`src/rtl/vdp_seq_pkg.sv`:
```
// Shared definitions for the vector datapath issue sequencer.
//   - sequencer FSM state encoding
//   - V_Mode lane/mode codes
//   - instruction field bit positions
//   - fixed opcodes and the statistics counter width
//   - is_mac(): true for the two-phase multiply-accumulate modes
package vdp_seq_pkg;

    typedef enum logic [1:0] {
        StIdle,
        StExec,
        StMul,
        StAdd
    } state_e;

    typedef enum logic [2:0] {
        ModeNib4    = 3'b000,
        ModeByte8   = 3'b001,
        ModeWord16  = 3'b010,
        ModeDword32 = 3'b011,
        ModeQword64 = 3'b100,
        ModeMac4    = 3'b101,
        ModeMac8    = 3'b110,
        ModeMac16   = 3'b111
    } v_mode_e;

    localparam logic [4:0] MUL_OP     = 5'h0A;
    localparam logic [4:0] ILLEGAL_OP = 5'h1F;
    localparam int unsigned CNT_W     = 16;

    // Instruction field positions: msb/lsb of each field
    localparam int unsigned VModeMsb = 31;
    localparam int unsigned VModeLsb = 29;
    localparam int unsigned AluOpMsb = 28;
    localparam int unsigned AluOpLsb = 24;
    localparam int unsigned WAddrMsb = 23;
    localparam int unsigned WAddrLsb = 19;
    localparam int unsigned RAddrMsb = 18;
    localparam int unsigned RAddrLsb = 14;
    localparam int unsigned SAddrMsb = 13;
    localparam int unsigned SAddrLsb = 9;
    localparam int unsigned SSelBit  = 8;
    localparam int unsigned ImmMsb   = 7;
    localparam int unsigned ImmLsb   = 0;

    function automatic logic is_mac(input logic [2:0] mode);
        return (mode == ModeMac4) || (mode == ModeMac8) || (mode == ModeMac16);
    endfunction

endpackage

```
`src/rtl/vdp_seq_decode.sv`:
```
// Combinational instruction decoder for the vector datapath sequencer.
// Ports:
//   instr_i       32-bit instruction word
//   v_mode_o      lane/mode select field
//   alu_op_o      ALU opcode field
//   w_addr_o, r_addr_o, s_addr_o   regfile address fields
//   s_sel_o       S operand select
//   ds_o          immediate replicated across all 8 bytes
//   is_mac_o      instruction is a two-phase MAC
//   is_illegal_o  instruction carries the reserved opcode
module vdp_seq_decode
    import vdp_seq_pkg::*;
(
    input  logic [31:0] instr_i,
    output logic [2:0]  v_mode_o,
    output logic [4:0]  alu_op_o,
    output logic [4:0]  w_addr_o,
    output logic [4:0]  r_addr_o,
    output logic [4:0]  s_addr_o,
    output logic        s_sel_o,
    output logic [63:0] ds_o,
    output logic        is_mac_o,
    output logic        is_illegal_o
);

    logic [7:0] imm;

    always_comb begin
        v_mode_o     = instr_i[VModeMsb:VModeLsb];
        alu_op_o     = instr_i[AluOpMsb:AluOpLsb];
        w_addr_o     = instr_i[WAddrMsb:WAddrLsb];
        r_addr_o     = instr_i[RAddrMsb:RAddrLsb];
        s_addr_o     = instr_i[SAddrMsb:SAddrLsb];
        s_sel_o      = instr_i[SSelBit];
        imm          = instr_i[ImmMsb:ImmLsb];
        ds_o         = {8{imm}};
        is_mac_o     = is_mac(instr_i[VModeMsb:VModeLsb]);
        is_illegal_o = (instr_i[AluOpMsb:AluOpLsb] == ILLEGAL_OP);
    end

endmodule

```
`src/rtl/vector_dp_sequencer.sv`:
```
// Issue controller for the vector datapath. Accepts instructions over a
// valid/ready handshake and drives the datapath control inputs. Non-MAC ops
// retire in one cycle; MAC modes run a MUL phase (MANDA load) then an ADD
// phase (regfile write-back).
// Ports:
//   W_Clk, Reset (synchronous, active-high)
//   In_Valid / In_Ready / In_Instr    instruction handshake
//   Hold                              freeze: no enables, state held
//   W_En, MANDA_En                    write enables
//   W_Addr, R_Addr, S_Addr, ALU_Op, V_Mode, S_Sel, DS   control fields
//   Busy, Done, Err                   status
// Optional: define VDP_SEQ_STATS_EN to add Instr_Cnt / Mac_Cnt counters.
module vector_dp_sequencer
    import vdp_seq_pkg::*;
(
    input  logic             W_Clk,
    input  logic             Reset,
    input  logic             In_Valid,
    output logic             In_Ready,
    input  logic [31:0]      In_Instr,
    input  logic             Hold,
    output logic             W_En,
    output logic             MANDA_En,
    output logic [4:0]       W_Addr,
    output logic [4:0]       R_Addr,
    output logic [4:0]       S_Addr,
    output logic [4:0]       ALU_Op,
    output logic [2:0]       V_Mode,
    output logic             S_Sel,
    output logic [63:0]      DS,
    output logic             Busy,
    output logic             Done,
`ifdef VDP_SEQ_STATS_EN
    output logic [CNT_W-1:0] Instr_Cnt,
    output logic [CNT_W-1:0] Mac_Cnt,
`endif
    output logic             Err
);

    logic [2:0]  dec_v_mode;
    logic [4:0]  dec_alu_op, dec_w_addr, dec_r_addr, dec_s_addr;
    logic        dec_s_sel, dec_is_mac, dec_is_illegal;
    logic [63:0] dec_ds;

    vdp_seq_decode u_decode (
        .instr_i      (In_Instr),
        .v_mode_o     (dec_v_mode),
        .alu_op_o     (dec_alu_op),
        .w_addr_o     (dec_w_addr),
        .r_addr_o     (dec_r_addr),
        .s_addr_o     (dec_s_addr),
        .s_sel_o      (dec_s_sel),
        .ds_o         (dec_ds),
        .is_mac_o     (dec_is_mac),
        .is_illegal_o (dec_is_illegal)
    );

    state_e      state_q, state_d;
    logic        w_en_q, w_en_d;
    logic        manda_en_q, manda_en_d;
    logic        done_q, done_d;
    logic        err_q, err_d;
    logic [4:0]  w_addr_q, w_addr_d;
    logic [4:0]  r_addr_q, r_addr_d;
    logic [4:0]  s_addr_q, s_addr_d;
    logic [4:0]  alu_op_q, alu_op_d;
    logic [4:0]  mac_op_q, mac_op_d;   // ALU_Op to drive in the ADD phase
    logic [2:0]  v_mode_q, v_mode_d;
    logic        s_sel_q, s_sel_d;
    logic [63:0] ds_q, ds_d;
    logic        accept;

    assign In_Ready = !Reset && !Hold && (state_q != StMul);
    assign accept   = In_Valid && In_Ready;

    always_comb begin
        state_d    = state_q;
        w_en_d     = w_en_q;
        manda_en_d = manda_en_q;
        done_d     = done_q;
        w_addr_d   = w_addr_q;
        r_addr_d   = r_addr_q;
        s_addr_d   = s_addr_q;
        alu_op_d   = alu_op_q;
        mac_op_d   = mac_op_q;
        v_mode_d   = v_mode_q;
        s_sel_d    = s_sel_q;
        ds_d       = ds_q;
        // Err is a pulse tied to the accept edge, so it is never frozen by Hold
        err_d      = accept && dec_is_illegal;

        // Under Hold everything keeps its value; the held phase re-drives on release
        if (!Hold) begin
            w_en_d     = 1'b0;
            manda_en_d = 1'b0;
            done_d     = 1'b0;
            unique case (state_q)
                StMul: begin
                    state_d  = StAdd;
                    alu_op_d = mac_op_q;
                    w_en_d   = 1'b1;
                    done_d   = 1'b1;
                end
                default: begin
                    state_d = StIdle;
                    if (accept && !dec_is_illegal) begin
                        w_addr_d = dec_w_addr;
                        r_addr_d = dec_r_addr;
                        s_addr_d = dec_s_addr;
                        v_mode_d = dec_v_mode;
                        s_sel_d  = dec_s_sel;
                        ds_d     = dec_ds;
                        if (dec_is_mac) begin
                            state_d    = StMul;
                            alu_op_d   = MUL_OP;
                            mac_op_d   = dec_alu_op;
                            manda_en_d = 1'b1;
                        end else begin
                            state_d  = StExec;
                            alu_op_d = dec_alu_op;
                            w_en_d   = 1'b1;
                            done_d   = 1'b1;
                        end
                    end
                end
            endcase
        end
    end

    always_ff @(posedge W_Clk) begin
        if (Reset) begin
            state_q    <= StIdle;
            w_en_q     <= 1'b0;
            manda_en_q <= 1'b0;
            done_q     <= 1'b0;
            err_q      <= 1'b0;
            w_addr_q   <= '0;
            r_addr_q   <= '0;
            s_addr_q   <= '0;
            alu_op_q   <= '0;
            mac_op_q   <= '0;
            v_mode_q   <= ModeNib4;
            s_sel_q    <= 1'b0;
            ds_q       <= '0;
        end else begin
            state_q    <= state_d;
            w_en_q     <= w_en_d;
            manda_en_q <= manda_en_d;
            done_q     <= done_d;
            err_q      <= err_d;
            w_addr_q   <= w_addr_d;
            r_addr_q   <= r_addr_d;
            s_addr_q   <= s_addr_d;
            alu_op_q   <= alu_op_d;
            mac_op_q   <= mac_op_d;
            v_mode_q   <= v_mode_d;
            s_sel_q    <= s_sel_d;
            ds_q       <= ds_d;
        end
    end

    // Enables are masked by Hold and Reset so a held or aborted phase never
    // commits a write in the cycle it is suppressed.
    assign W_En     = w_en_q && !Hold && !Reset;
    assign MANDA_En = manda_en_q && !Hold && !Reset;
    assign Done     = done_q && !Hold && !Reset;
    assign Err      = err_q;
    assign Busy     = (state_q != StIdle);
    assign W_Addr   = w_addr_q;
    assign R_Addr   = r_addr_q;
    assign S_Addr   = s_addr_q;
    assign ALU_Op   = alu_op_q;
    assign V_Mode   = v_mode_q;
    assign S_Sel    = s_sel_q;
    assign DS       = ds_q;

`ifdef VDP_SEQ_STATS_EN
    logic [CNT_W-1:0] instr_cnt_q, mac_cnt_q;

    always_ff @(posedge W_Clk) begin
        if (Reset) begin
            instr_cnt_q <= '0;
            mac_cnt_q   <= '0;
        end else if (Done) begin
            instr_cnt_q <= instr_cnt_q + 1'b1;
            if (state_q == StAdd) begin
                mac_cnt_q <= mac_cnt_q + 1'b1;
            end
        end
    end

    assign Instr_Cnt = instr_cnt_q;
    assign Mac_Cnt   = mac_cnt_q;
`endif

endmodule

```
`config.mk`:
```
export PLATFORM = asap7
export DESIGN_NAME = vector_dp_sequencer
export DESIGN_NICKNAME = d
export VERILOG_FILES = /design/src/rtl/vdp_seq_pkg.sv /design/src/rtl/vdp_seq_decode.sv /design/src/rtl/vector_dp_sequencer.sv
export SDC_FILE = /design/constraint.sdc
export NUM_CORES = 1
export LEC_CHECK = 0
export ABC_CLOCK_PERIOD_IN_PS = 250
export CAP_MARGIN = 20
export CORE_MARGIN = 1.2
export CORE_UTILIZATION = 62
export CORNER = TC
export DETAILED_ROUTE_END_ITERATION = 16
export DONT_BUFFER_PORTS = 1
export PLACE_DENSITY = 0.8
export SLEW_MARGIN = 20
export SYNTH_ARGS = -nofsm -noshare
export SYNTH_HDL_FRONTEND = slang
export SYNTH_SLANG_ARGS = --single-unit
```
`constraint.sdc`:
```
# times in ps, capacitances in fF
create_clock -name W_Clk -period 250 [get_ports W_Clk]
set_input_delay 25 -clock W_Clk [delete_from_list [all_inputs] [get_ports W_Clk]]
set_output_delay 25 -clock W_Clk [all_outputs]
set_load 0.5 [all_outputs]
```
`asap7_excerpts/config.mk`:
```
# From asap7/config.mk (excerpt)
# The design's config.mk overrides what is set with ?=.
export DONT_USE_CELLS          = *x1p*_ASAP7* *xp*_ASAP7*
export DONT_USE_CELLS          += SDF* ICG*
export PLACE_DENSITY ?= 0.60
export MIN_ROUTING_LAYER       ?= M2
export MIN_CLK_ROUTING_LAYER   ?= M4
export MAX_ROUTING_LAYER       ?= M7
```
`asap7_excerpts/tech.lef`:
```
# From asap7/lef/asap7_tech_1x_201209.lef (excerpt)
LAYER M1
  TYPE ROUTING ;
  DIRECTION VERTICAL ;
  PITCH 0.036 ;
  WIDTH 0.018 ;
END M1
LAYER M2
  TYPE ROUTING ;
  DIRECTION HORIZONTAL ;
  WIDTH 0.018 ;
  PITCH 0.045 0.036 ;
END M2
LAYER M3
  TYPE ROUTING ;
  DIRECTION VERTICAL ;
  PITCH 0.036 ;
  WIDTH 0.018 ;
END M3
LAYER M4
  TYPE ROUTING ;
  DIRECTION HORIZONTAL ;
  PITCH 0.048 ;
  WIDTH 0.024 ;
END M4
LAYER M5
  TYPE ROUTING ;
  DIRECTION VERTICAL ;
  PITCH 0.048 ;
  WIDTH 0.024 ;
END M5
LAYER M6
  TYPE ROUTING ;
  DIRECTION HORIZONTAL ;
  PITCH 0.064 ;
  WIDTH 0.032 ;
END M6
LAYER M7
  TYPE ROUTING ;
  DIRECTION VERTICAL ;
  PITCH 0.064 ;
  WIDTH 0.032 ;
  TYPE ROUTING ;
  DIRECTION VERTICAL ;
END M7
# From asap7/lef/asap7sc7p5t_28_R_1x_220121a.lef (excerpt)
SITE asap7sc7p5t
  CLASS CORE ;
  SIZE 0.054 BY 0.270 ;
END asap7sc7p5t
```
`asap7_excerpts/setRC.tcl`:
```
# From asap7/setRC.tcl (excerpt)
# Resistance in kohm and capacitance in fF, per um of wire. Final timing uses extracted values instead.
set_layer_rc -layer M2 -resistance 4.62311E-02 -capacitance 1.84542E-01
set_layer_rc -layer M3 -resistance 3.63251E-02 -capacitance 1.53955E-01
set_layer_rc -layer M4 -resistance 2.03083E-02 -capacitance 1.89434E-01
set_layer_rc -layer M5 -resistance 1.93005E-02 -capacitance 1.71593E-01
set_layer_rc -layer M6 -resistance 1.18619E-02 -capacitance 1.76146E-01
set_layer_rc -layer M7 -resistance 1.25311E-02 -capacitance 1.47030E-01
set_wire_rc -signal -resistance 3.23151E-02 -capacitance 1.73323E-01
set_wire_rc -clock -resistance 5.13971E-02 -capacitance 1.44549E-01
```
`asap7_excerpts/cells.lib`:
```
/* Excerpt of the cell library that the flow read, with its values unchanged. It holds, for a
   selection of cell families, the type with the most total area after synthesis (run 1). It also
   covers part of the worst setup path after layout (run 1). Some of that path's arcs have their
   delay table, in full. Further tables are examples, with their first few index points only. Units
   and nominal conditions, the same in each file, are given once. Everything else is left out. */
/* asap7/lib/NLDM/asap7sc7p5t_AO_RVT_TT_nldm_211120.lib.gz */
library (asap7sc7p5t_AO_RVT_TT_nldm_211120) {
  delay_model : table_lookup;
  capacitive_load_unit (1,ff);
  leakage_power_unit : "1pW";
  time_unit : "1ps";
  voltage_unit : "1V";
  nom_temperature : 25;
  nom_voltage : 0.7;
  operating_conditions (PVT_0P7V_25C) {
    process : 1;
    temperature : 25;
    voltage : 0.7;
  }
  cell (AO21x1_ASAP7_75t_R) {
    area : 0.08748;
    leakage_power () {
      value : 121.333;
    }
    pin (Y) {
      direction : output;
      function : "(A1 * A2) + (B)";
    }
    pin (A1) {
      direction : input;
      capacitance : 0.556025;
    }
    pin (A2) {
      direction : input;
      capacitance : 0.57002;
    }
    pin (B) {
      direction : input;
      capacitance : 0.570737;
    }
  }
}
/* asap7/lib/NLDM/asap7sc7p5t_INVBUF_RVT_TT_nldm_220122.lib.gz */
library (asap7sc7p5t_INVBUF_RVT_TT_nldm_211120) {
  lu_table_template (delay_template_7x7_x1) {
    variable_1 : input_net_transition;
    variable_2 : total_output_net_capacitance;
  }
  cell (BUFx2_ASAP7_75t_R) {
    area : 0.0729;
    leakage_power () {
      value : 136.426;
    }
    pin (Y) {
      direction : output;
      function : "A";
      timing () {
        related_pin : "A";
        timing_sense : positive_unate;
        timing_type : combinational;
        cell_rise (delay_template_7x7_x1) {
          index_1 ("5, 10, 20, 40, 80, 160, 320");
          index_2 ("1.44, 2.88, 5.76, 11.52, 23.04, 46.08, 92.16");
          values ( \
            "17.1391, 20.4947, 26.5415, 38.1179, 60.9729, 106.576, 197.685", \
            "18.9382, 22.2233, 28.3809, 39.8884, 62.7182, 108.327, 199.436", \
            "22.2077, 25.515, 31.5351, 43.0399, 65.9169, 111.526, 202.637", \
            "27.6291, 31.04, 37.1229, 48.6769, 71.4952, 117.088, 208.215", \
            "34.9755, 38.488, 44.615, 56.2311, 79.1033, 124.755, 215.846", \
            "44.65, 48.4698, 54.6971, 66.3408, 89.2373, 135.164, 226.117", \
            "56.8816, 61.3067, 67.9985, 79.7046, 102.412, 148.057, 239.265" \
          );
        }
      }
    }
    pin (A) {
      direction : input;
      capacitance : 0.534279;
    }
  }
  cell (INVx1_ASAP7_75t_R) {
    area : 0.04374;
    leakage_power () {
      value : 51.1588;
    }
    pin (Y) {
      direction : output;
      function : "!A";
    }
    pin (A) {
      direction : input;
      capacitance : 0.619928;
    }
  }
}
/* asap7/lib/NLDM/asap7sc7p5t_OA_RVT_TT_nldm_211120.lib.gz */
library (asap7sc7p5t_OA_RVT_TT_nldm_211120) {
  lu_table_template (delay_template_7x7_x1) {
    variable_1 : input_net_transition;
    variable_2 : total_output_net_capacitance;
  }
  cell (OA211x2_ASAP7_75t_R) {
    area : 0.11664;
    leakage_power () {
      value : 158.446;
    }
    pin (Y) {
      direction : output;
      function : "(A1 * B * C) + (A2 * B * C)";
      timing () {
        related_pin : "A2";
        timing_sense : positive_unate;
        timing_type : combinational;
        cell_rise (delay_template_7x7_x1) {
          index_1 ("5, 10, 20, 40, 80, 160, 320");
          index_2 ("1.44, 2.88, 5.76, 11.52, 23.04, 46.08, 92.16");
          values ( \
            "25.6202, 29.7488, 36.6536, 48.8495, 71.9812, 117.597, 208.579", \
            "26.9436, 31.0814, 37.9788, 50.1807, 73.312, 118.939, 209.918", \
            "29.9906, 34.1595, 41.0495, 53.2659, 76.3967, 122.02, 213", \
            "35.6082, 39.7212, 46.6285, 58.8418, 81.9002, 127.527, 218.516", \
            "43.3734, 47.622, 54.6366, 67.0652, 90.2958, 135.911, 226.918", \
            "53.8112, 58.2052, 65.3006, 77.6609, 101.165, 146.851, 237.911", \
            "66.3498, 71.3217, 78.7288, 91.3359, 114.407, 160.049, 251.19" \
          );
        }
      }
    }
    pin (A1) {
      direction : input;
      capacitance : 0.488092;
    }
    pin (A2) {
      direction : input;
      capacitance : 0.516908;
    }
    pin (B) {
      direction : input;
      capacitance : 0.393812;
    }
    pin (C) {
      direction : input;
      capacitance : 0.404454;
    }
  }
}
/* asap7/lib/NLDM/asap7sc7p5t_SEQ_RVT_TT_nldm_220123.lib */
library (asap7sc7p5t_SEQ_RVT_TT_nldm_220123) {
  power_lut_template (passive_power_template_7x1) {
    variable_1 : input_transition_time;
  }
  cell (DFFHQNx1_ASAP7_75t_R) {
    area : 0.2916;
    leakage_power () {
      value : 229.737;
    }
    pin (QN) {
      direction : output;
      function : "IQN";
    }
    pin (CLK) {
      direction : input;
      capacitance : 0.474736;
      internal_power () {
        when : "(!D * !QN)";
        fall_power (passive_power_template_7x1) {
          index_1 ("5, 10");
          values ( \
            "0.573837, 0.570405" \
          );
        }
      }
    }
    pin (D) {
      direction : input;
      capacitance : 0.558822;
    }
    ff (IQN,IQNN) {
      clocked_on : "CLK";
      next_state : "!D";
    }
  }
}
/* asap7/lib/NLDM/asap7sc7p5t_SIMPLE_RVT_TT_nldm_211120.lib.gz */
library (asap7sc7p5t_SIMPLE_RVT_TT_nldm_211120) {
  lu_table_template (delay_template_7x7_x1) {
    variable_1 : input_net_transition;
    variable_2 : total_output_net_capacitance;
  }
  cell (NAND2x1_ASAP7_75t_R) {
    area : 0.08748;
    pin (Y) {
      direction : output;
      function : "(!A) + (!B)";
      timing () {
        related_pin : "B";
        timing_sense : negative_unate;
        timing_type : combinational;
        cell_rise (delay_template_7x7_x1) {
          index_1 ("5, 10, 20, 40, 80, 160, 320");
          index_2 ("0.72, 1.44, 2.88, 5.76, 11.52, 23.04, 46.08");
          values ( \
            "8.419, 11.4826, 17.3441, 28.825, 51.5979, 97.0323, 187.847", \
            "10.162, 13.1686, 19.0423, 30.5922, 53.3917, 98.8044, 189.635", \
            "13.3084, 16.7799, 22.6515, 34.1504, 57.0868, 102.469, 193.251", \
            "17.7759, 22.5123, 29.8862, 41.8162, 64.6018, 110.272, 200.694", \
            "24.1527, 30.6965, 40.686, 55.8825, 79.3889, 124.63, 215.237", \
            "33.4962, 42.2914, 56.0224, 77.1194, 108.249, 155.287, 246.146", \
            "47.5216, 58.9688, 78.0247, 106.629, 149.89, 212.137, 307.112" \
          );
        }
      }
    }
    pin (A) {
      direction : input;
      capacitance : 0.990183;
    }
    pin (B) {
      direction : input;
      capacitance : 0.990331;
    }
  }
}
```
; ---- Cells and area after synthesis (run 1), for the excerpt's cell types
[synth_cell_usage]
columns = cell, n, area_um2
row1 = DFFHQNx1, 41, 11.956
row2 = BUFx2, 64, 4.666
row3 = OA211x2, 33, 3.849
row4 = AO21x1, 29, 2.537
row5 = INVx1, 43, 1.881
row6 = NAND2x1, 5, 0.437
row7 = types not in the excerpt (17), 50, 5.745
row8 = total, 265, 31.070

; ---- Cell delays on the worst setup path of the routed design (run 1)
; Loads are pin plus wire capacitance. Wire resistance can move a delay away from a plain table lookup.
[layout_launch]
path_type = register to register
launch_clk_at_ps = 54.6
[layout_arcs]
columns = cell, pins, edges, input_wire_delay_ps, input_slew_ps, load_cap_fF, arc_delay_ps, t_out_ps
row1 = DFFHQNx1, CLK -> QN, rise -> fall, 0.0, 38.4, 3.18, 70.3, 124.9
row2 = OA211x2, A2 -> Y, fall -> fall, 0.2, 37.5, 3.05, 45.8, 170.9
row3 = NAND2x1, B -> Y, fall -> rise, 0.2, 21.1, 0.70, 13.4, 184.6
row4 = BUFx3, A -> Y, rise -> rise, 0.1, 20.9, 18.68, 42.8, 227.4
row5 = OA211x2, A2 -> Y, rise -> rise, 4.9, 64.2, 0.69, 38.1, 270.4
row6 = BUFx2, A -> Y, rise -> rise, 0.1, 12.2, 0.86, 18.3, 288.8
[layout_capture]
t_arrival_ps = 288.9
required_time_ps = 294.0
setup_slack_ps = 5.1

==> reports/results.tsv, run 1 <==
metric	value	unit
status	completed	
syn_area_per_cell	0.117	µm²
synth_nets	301	
p_leak	32.1	nW
start_kind	flop	
power_frac_clock	36.6	%
syn_inst	265	
cpPeakStageDelay	70	ps
r2r_setup_slack	5	ps
antenna_cells	0	
endpoint_kind	flop	
fp.dieH	9.48	µm
ir_drop	3.10	mV
p_sw_share	23.1	%
cp_top_family	compound AO/OA/AOI/OAI gates	
yosys_warnings	1	
grt_overflow	0	
htree_levels	2	
synth_common_cells	64 x BUFx2, 43 x INVx1, 41 x DFFHQNx1	
cts_tree	done	
rr_endpoint	DS[56]	
first_pass_iters	4	
fmax	4080	MHz
vias	2226	
drt-total-wl	626	µm
worstPathCellList	OA211x2, NAND2x1, BUFx3, OA211x2, BUFx2	
yosys_register_bits	41	
cts_setup_buffers	0	
cts_buffer_depth	2	
maxSlewViolCount	0	
drc	0	
die_area	89.9	µm²
yosysTopAreaCellShare	38.5	%
utilization	71.9	%
fin_crit_sh	97.9	%
switchingPower	0.000101	W
grt_max_degree	28	
synth.distinct_cells	23	
p_comb_share	15.6	%
post-dp-hpwl	417	µm
boundaryPins	130	
setup-tns-final	0	ps
drive_above_1_share	49.5	%
crit_start	state_q[1]	
cts_made_buffers	5	
cp_max_fo	27	
rows	25	
netlist_area	31.1	µm²
seq_power_share	47.8	%
hold-path-cell-count	2	
m2_length	220	µm
min_period	245	ps
dr_wl_m3	280	µm
die_x	9.48	µm
setup_viol	0	
cts.sinks	41	
clk_pin_slew	38	ps
cp-endpoint	DS[56]	
num-fill-cells	246	
synth.most_common_cell	BUFx2	
worstPathRequired	294	ps
cts_root_buffer	BUFx2	
slowest_stage	DFFHQNx1	
port_buffers	0	
critPathKind	reg2reg	
hold_path_class	in2reg	
yosysSeqAreaShare	38.5	%
crit_path_frequent_cell	OA211x2	
synth_area_leaders	DFFHQNx1 38%, BUFx2 15%, OA211x2 12%	
crit_cells	5	
drtIter0Drc	74	
multi_input_area	11.8	µm²
ant_nets	0	
skew	5.26	ps
internal_power	0.000336	W
placed_cell_area	27.9	µm²
clock_latency	56	ps
core	47.4	µm²
worstHoldStart	In_Instr[25]	
crit_buf_inv	2	
synthArstFlopShare	0	%
tightest_slew	113	ps
area_growth	9.71	%
rsz0062_at_grt	false	
regArea	12.0	µm²
grt_pass1_wl	977	µm
r2r_cells	5	
fin_area	34.1	µm²
relSlewSlack	64.8	%
gp_congestion	0.514	
grt_pass1_vias	2133	
grt.total_usage	8.55	%
finalHoldViolations	0	
fin_nets	314	
yosys.area.top_type	DFFHQNx1	
powerDensity	12800	nW/µm²
start_util	65.6	%
post_drt_wl_per_cell	1.90	µm
maxCapViolCount	0	
r2r_start	state_q[1]	
viasPerCell	6.77	
cp.arrival	289	ps
wl_m4	83	µm
synth-main-ff-cell	DFFHQNx1	
stage by stage:
step / std cells / total power (W) / setup WS [ps] / hold WS (ps)
6_report: 329 / 0.000437 / 5.14 / 2.07
3_5_place_dp: 253 / 0.000266 / 27.4 / 22.0
5_1_grt: 329 / 0.000446 / 0.237 / 0.268
4_1_cts: 326 / 0.000436 / 1.61 / 0.338
3_3_place_gp: 253 / 0.000266 / 31.9 / 22.2
2_1_floorplan: 265 / 0.000277 / 14.1 / 39.1
how the worst min path moves through the flow:
stage / slack, ps / end
after floorplan: 39 / ALU_Op[0]
after global placement: 22 / ALU_Op[2]
after detailed placement: 22 / ALU_Op[0]
after CTS: 0.3 / mac_op_q[3]
after global routing: 0.3 / mac_op_q[1]
final: 2 / mac_op_q[1]
layout by cell type (no fill, tap or decap), drive strengths merged, types with 4 or more instances in the layout:
| cell type | count |
|---|---|
| INV | 44 |
| AND2 | 7 |
| OA21 | 5 |
| OA211 | 33 |
| NAND2 | 5 |
| AO21 | 29 |
| AND3 | 4 |
| OR3 | 4 |
| BUF | 85 |
| OAI21 | 6 |
| DFFHQN | 41 |
layout make-up:
class	count	share of cell area, %
clock buffer	8	3.55
inverter	44	5.73
multi-input combinational	109	34.5
sequential	41	35.1
tap	50	4.28
timing repair buffer	77	16.9
sequential cells by signal, indices dropped and copies added, names as in the netlist:
signal      flops
R_Addr          5
manda_en_q      1
done_q          1
Err             1
S_Sel           1
ALU_Op          5
W_Addr          5
state_q         1
V_Mode          3
DS              8
S_Addr          5
mac_op_q        5
power groups by stage:
stage | sequential (W) | clock, W | combinational (W)
after detailed placement | 0.000217 | 0 | 0.0000492
final | 0.000209 | 0.000160 | 0.0000682
after global routing | 0.000209 | 0.000165 | 0.0000728
after CTS | 0.000209 | 0.000161 | 0.0000670
after global placement | 0.000217 | 0 | 0.0000486
after floorplan | 0.000217 | 0 | 0.0000600
timing repair:
action                                  in CTS  in global routing
resized for setup                            0                  1
hold buffers                                65                  3
endpoints found under the hold margin       36                  3
endpoints found under the setup margin       0                  1
logic make-up (layout without fill, tap and decap cells):
kind of cell / count (synthesis) / count (layout) / synth area share [%]
buffers and inverters: 115 / 129 / 23.8
AO/OA/AOI/OAI: 82 / 82 / 29.6
flip-flops: 41 / 41 / 38.5
AND/OR/NAND/NOR: 27 / 27 / 8.07
layer usage:
metal | global-route usage (%) | vias to the layer above
M1 | - | 850
M2 | 17.3 | 1116
M3 | 16.3 | 175
M4 | 4.92 | 78
M5 | 3.35 | 7
M6 | 0.0737 | 0
M7 | 0 | -
No activity file was read; power rests on OpenSTA's default activity.
==> run 2, diff against run 1 <==
Settings changed: BUFFER_PORTS_ARGS set to -buffer_cell BUFx2_ASAP7_75t_R, CORE_UTILIZATION 62 to 47, DONT_BUFFER_PORTS 1 to not set, PLACE_DENSITY 0.8 to 0.82.
==> reports/results.tsv, run 2 (synthesized netlist as in run 1, its figures left out) <==
metric	value	unit	change
cts_root_buffer	BUFx2		
cp_max_fo	6		-78%
regArea	12.0	µm²	unchanged
cts_made_buffers	5		unchanged
switchingPower	0.000106	W	+5.0%
rsz0062_at_grt	false		
final_common_cell	BUFx2		
drtIter0Drc	50		-32%
tightest_slew	81.5	ps	-31.1 ps
cts.sinks	41		unchanged
cts_buffer_depth	2		unchanged
grt_pass1_vias	2441		+14%
relSlewSlack	74.5	%	+9.7 points
post_drt_wl_per_cell	1.75	µm	-8.1%
status	completed		
layout_common_cells	163 x BUFx2, 42 x INVx1, 41 x DFFHQNx1		
endpoint_kind	output pin		
start_kind	flop		
p_sw_share	26.6	%	+3.5 points
fin_nets	407		+30%
port_buffers	129		+129
fp.dieH	10.5	µm	+11%
slowest_stage	DFFHQNx1		
worstPathRequired	225	ps	-69 ps
powerDensity	9830	nW/µm²	-23%
antenna_cells	0		unchanged
finalHoldViolations	0		unchanged
fmax	4250	MHz	+4.1%
seq_power_share	52.3	%	+4.5 points
hold_path_class	in2reg		
die_area	111	µm²	+23%
multi_input_area	11.8	µm²	unchanged
min_period	235	ps	-9.74 ps
start_util	49.3	%	-16 points
grt.total_usage	8.00	%	-0.56 points
num-fill-cells	349		+42%
gp_congestion	0.528		+2.7%
skew	5.00	ps	-0.262 ps
cts_tree	done		
setup-tns-final	0	ps	unchanged
drive_above_1_share	62.4	%	+13 points
ant_nets	0		unchanged
grt_max_degree	36		+29%
critPathKind	reg2out		
die_x	10.5	µm	+11%
cp.arrival	210	ps	-79 ps
core	63.0	µm²	+33%
htree_levels	2		unchanged
maxSlewViolCount	0		unchanged
p_comb_share	23.5	%	+7.9 points
cpPeakStageDelay	73	ps	+3 ps
largest_reg_flops	8		unchanged
viasPerCell	6.06		-10%
grt_pass1_wl	1160	µm	+19%
maxCapViolCount	0		unchanged
vias	2606		+17%
setup_viol	0		unchanged
fin_crit_sh	94.0	%	-3.9 points
rows	29		+16%
grt_overflow	0		unchanged
boundaryPins	130		unchanged
whs	5.87	ps	+3.80 ps
drt-total-wl	752	µm	+20%
clock_latency	53	ps	-2 ps
area_growth	30.6	%	
internal_power	0.000293	W	-13%
power_frac_clock	24.2	%	-12 points
p_leak	40.6	nW	+27%
post-dp-hpwl	572	µm	+37%
ir_drop	2.79	mV	-9.8%
worstPathCellList	INVx2, NAND2x2, AND2x2, BUFx2		
drc	0		unchanged
first_pass_iters	3		-1
clk_pin_slew	37	ps	about the same
run 2: power by group through the flow:
| stage | sequential [W] | clock, W | combinational (W) |
|---|---|---|---|
| final | 0.000209 | 0.0000966 | 0.0000939 |
| after global routing | 0.000209 | 0.000103 | 0.0000995 |
| after global placement | 0.000217 | 0 | 0.0000846 |
| after CTS | 0.000209 | 0.0000986 | 0.0000938 |
| after floorplan | 0.000217 | 0 | 0.0000600 |
| after detailed placement | 0.000217 | 0 | 0.0000859 |
run 2: worst paths after layout:
check             startpoint         to  slack, ps  cells past startpoint
setup / recovery  state_q[1]   In_Ready         15                      4
hold / removal         Reset  ALU_Op[2]          6                      3
setup reg to reg      done_q     DS[57]         16                      6
hold reg to reg    ALU_Op[1]  ALU_Op[1]         60                      1
run 2: worst max-delay path, delay by kind of cell (launching register included):
kind                   cells  cell delay, ps
DFF                        1              73
and+or+nand+nor            2              46
buffers and inverters      2              37
run 2: per-stage QoR:
stage          cell area [µm²]  power, W  utilization (%)  cells  setup slack, ps
2_1_floorplan             31.1  0.000277                -    265             14.1
3_3_place_gp              37.6  0.000302             59.7    391             17.9
3_5_place_dp              37.6  0.000303             59.7    391             13.3
4_1_cts                   40.3  0.000401             64.0    427             7.28
5_1_grt                   40.6  0.000411             64.4    430             4.11
6_report                  40.6  0.000399             64.4    430             14.9
run 2: cell type report:
class,instances,area share (%)
flip-flops and latches,41,29.5
well taps,58,4.17
repair buffers,170,31.0
multi-input cells,109,29.0
inverters,44,4.85
clock inverters,1,0.180
clock buffers,7,1.36
run 2: per-layer routing:
layer,global-route usage (%),routed length (µm),up-vias
M3,14.7,327,203
M5,3.64,55,0
M6,0,0,0
M4,3.62,88,68
M1,-,-,1036
M7,0,0,-
M2,17.2,280,1299
run 2: repair_timing:
action / in CTS / in global routing
gates resized for setup: 2 / 0
setup buffers: 0 / 3
endpoints found under the hold margin: 32 / 0
hold buffers: 28 / 0
setup endpoints to repair: 1 / 1
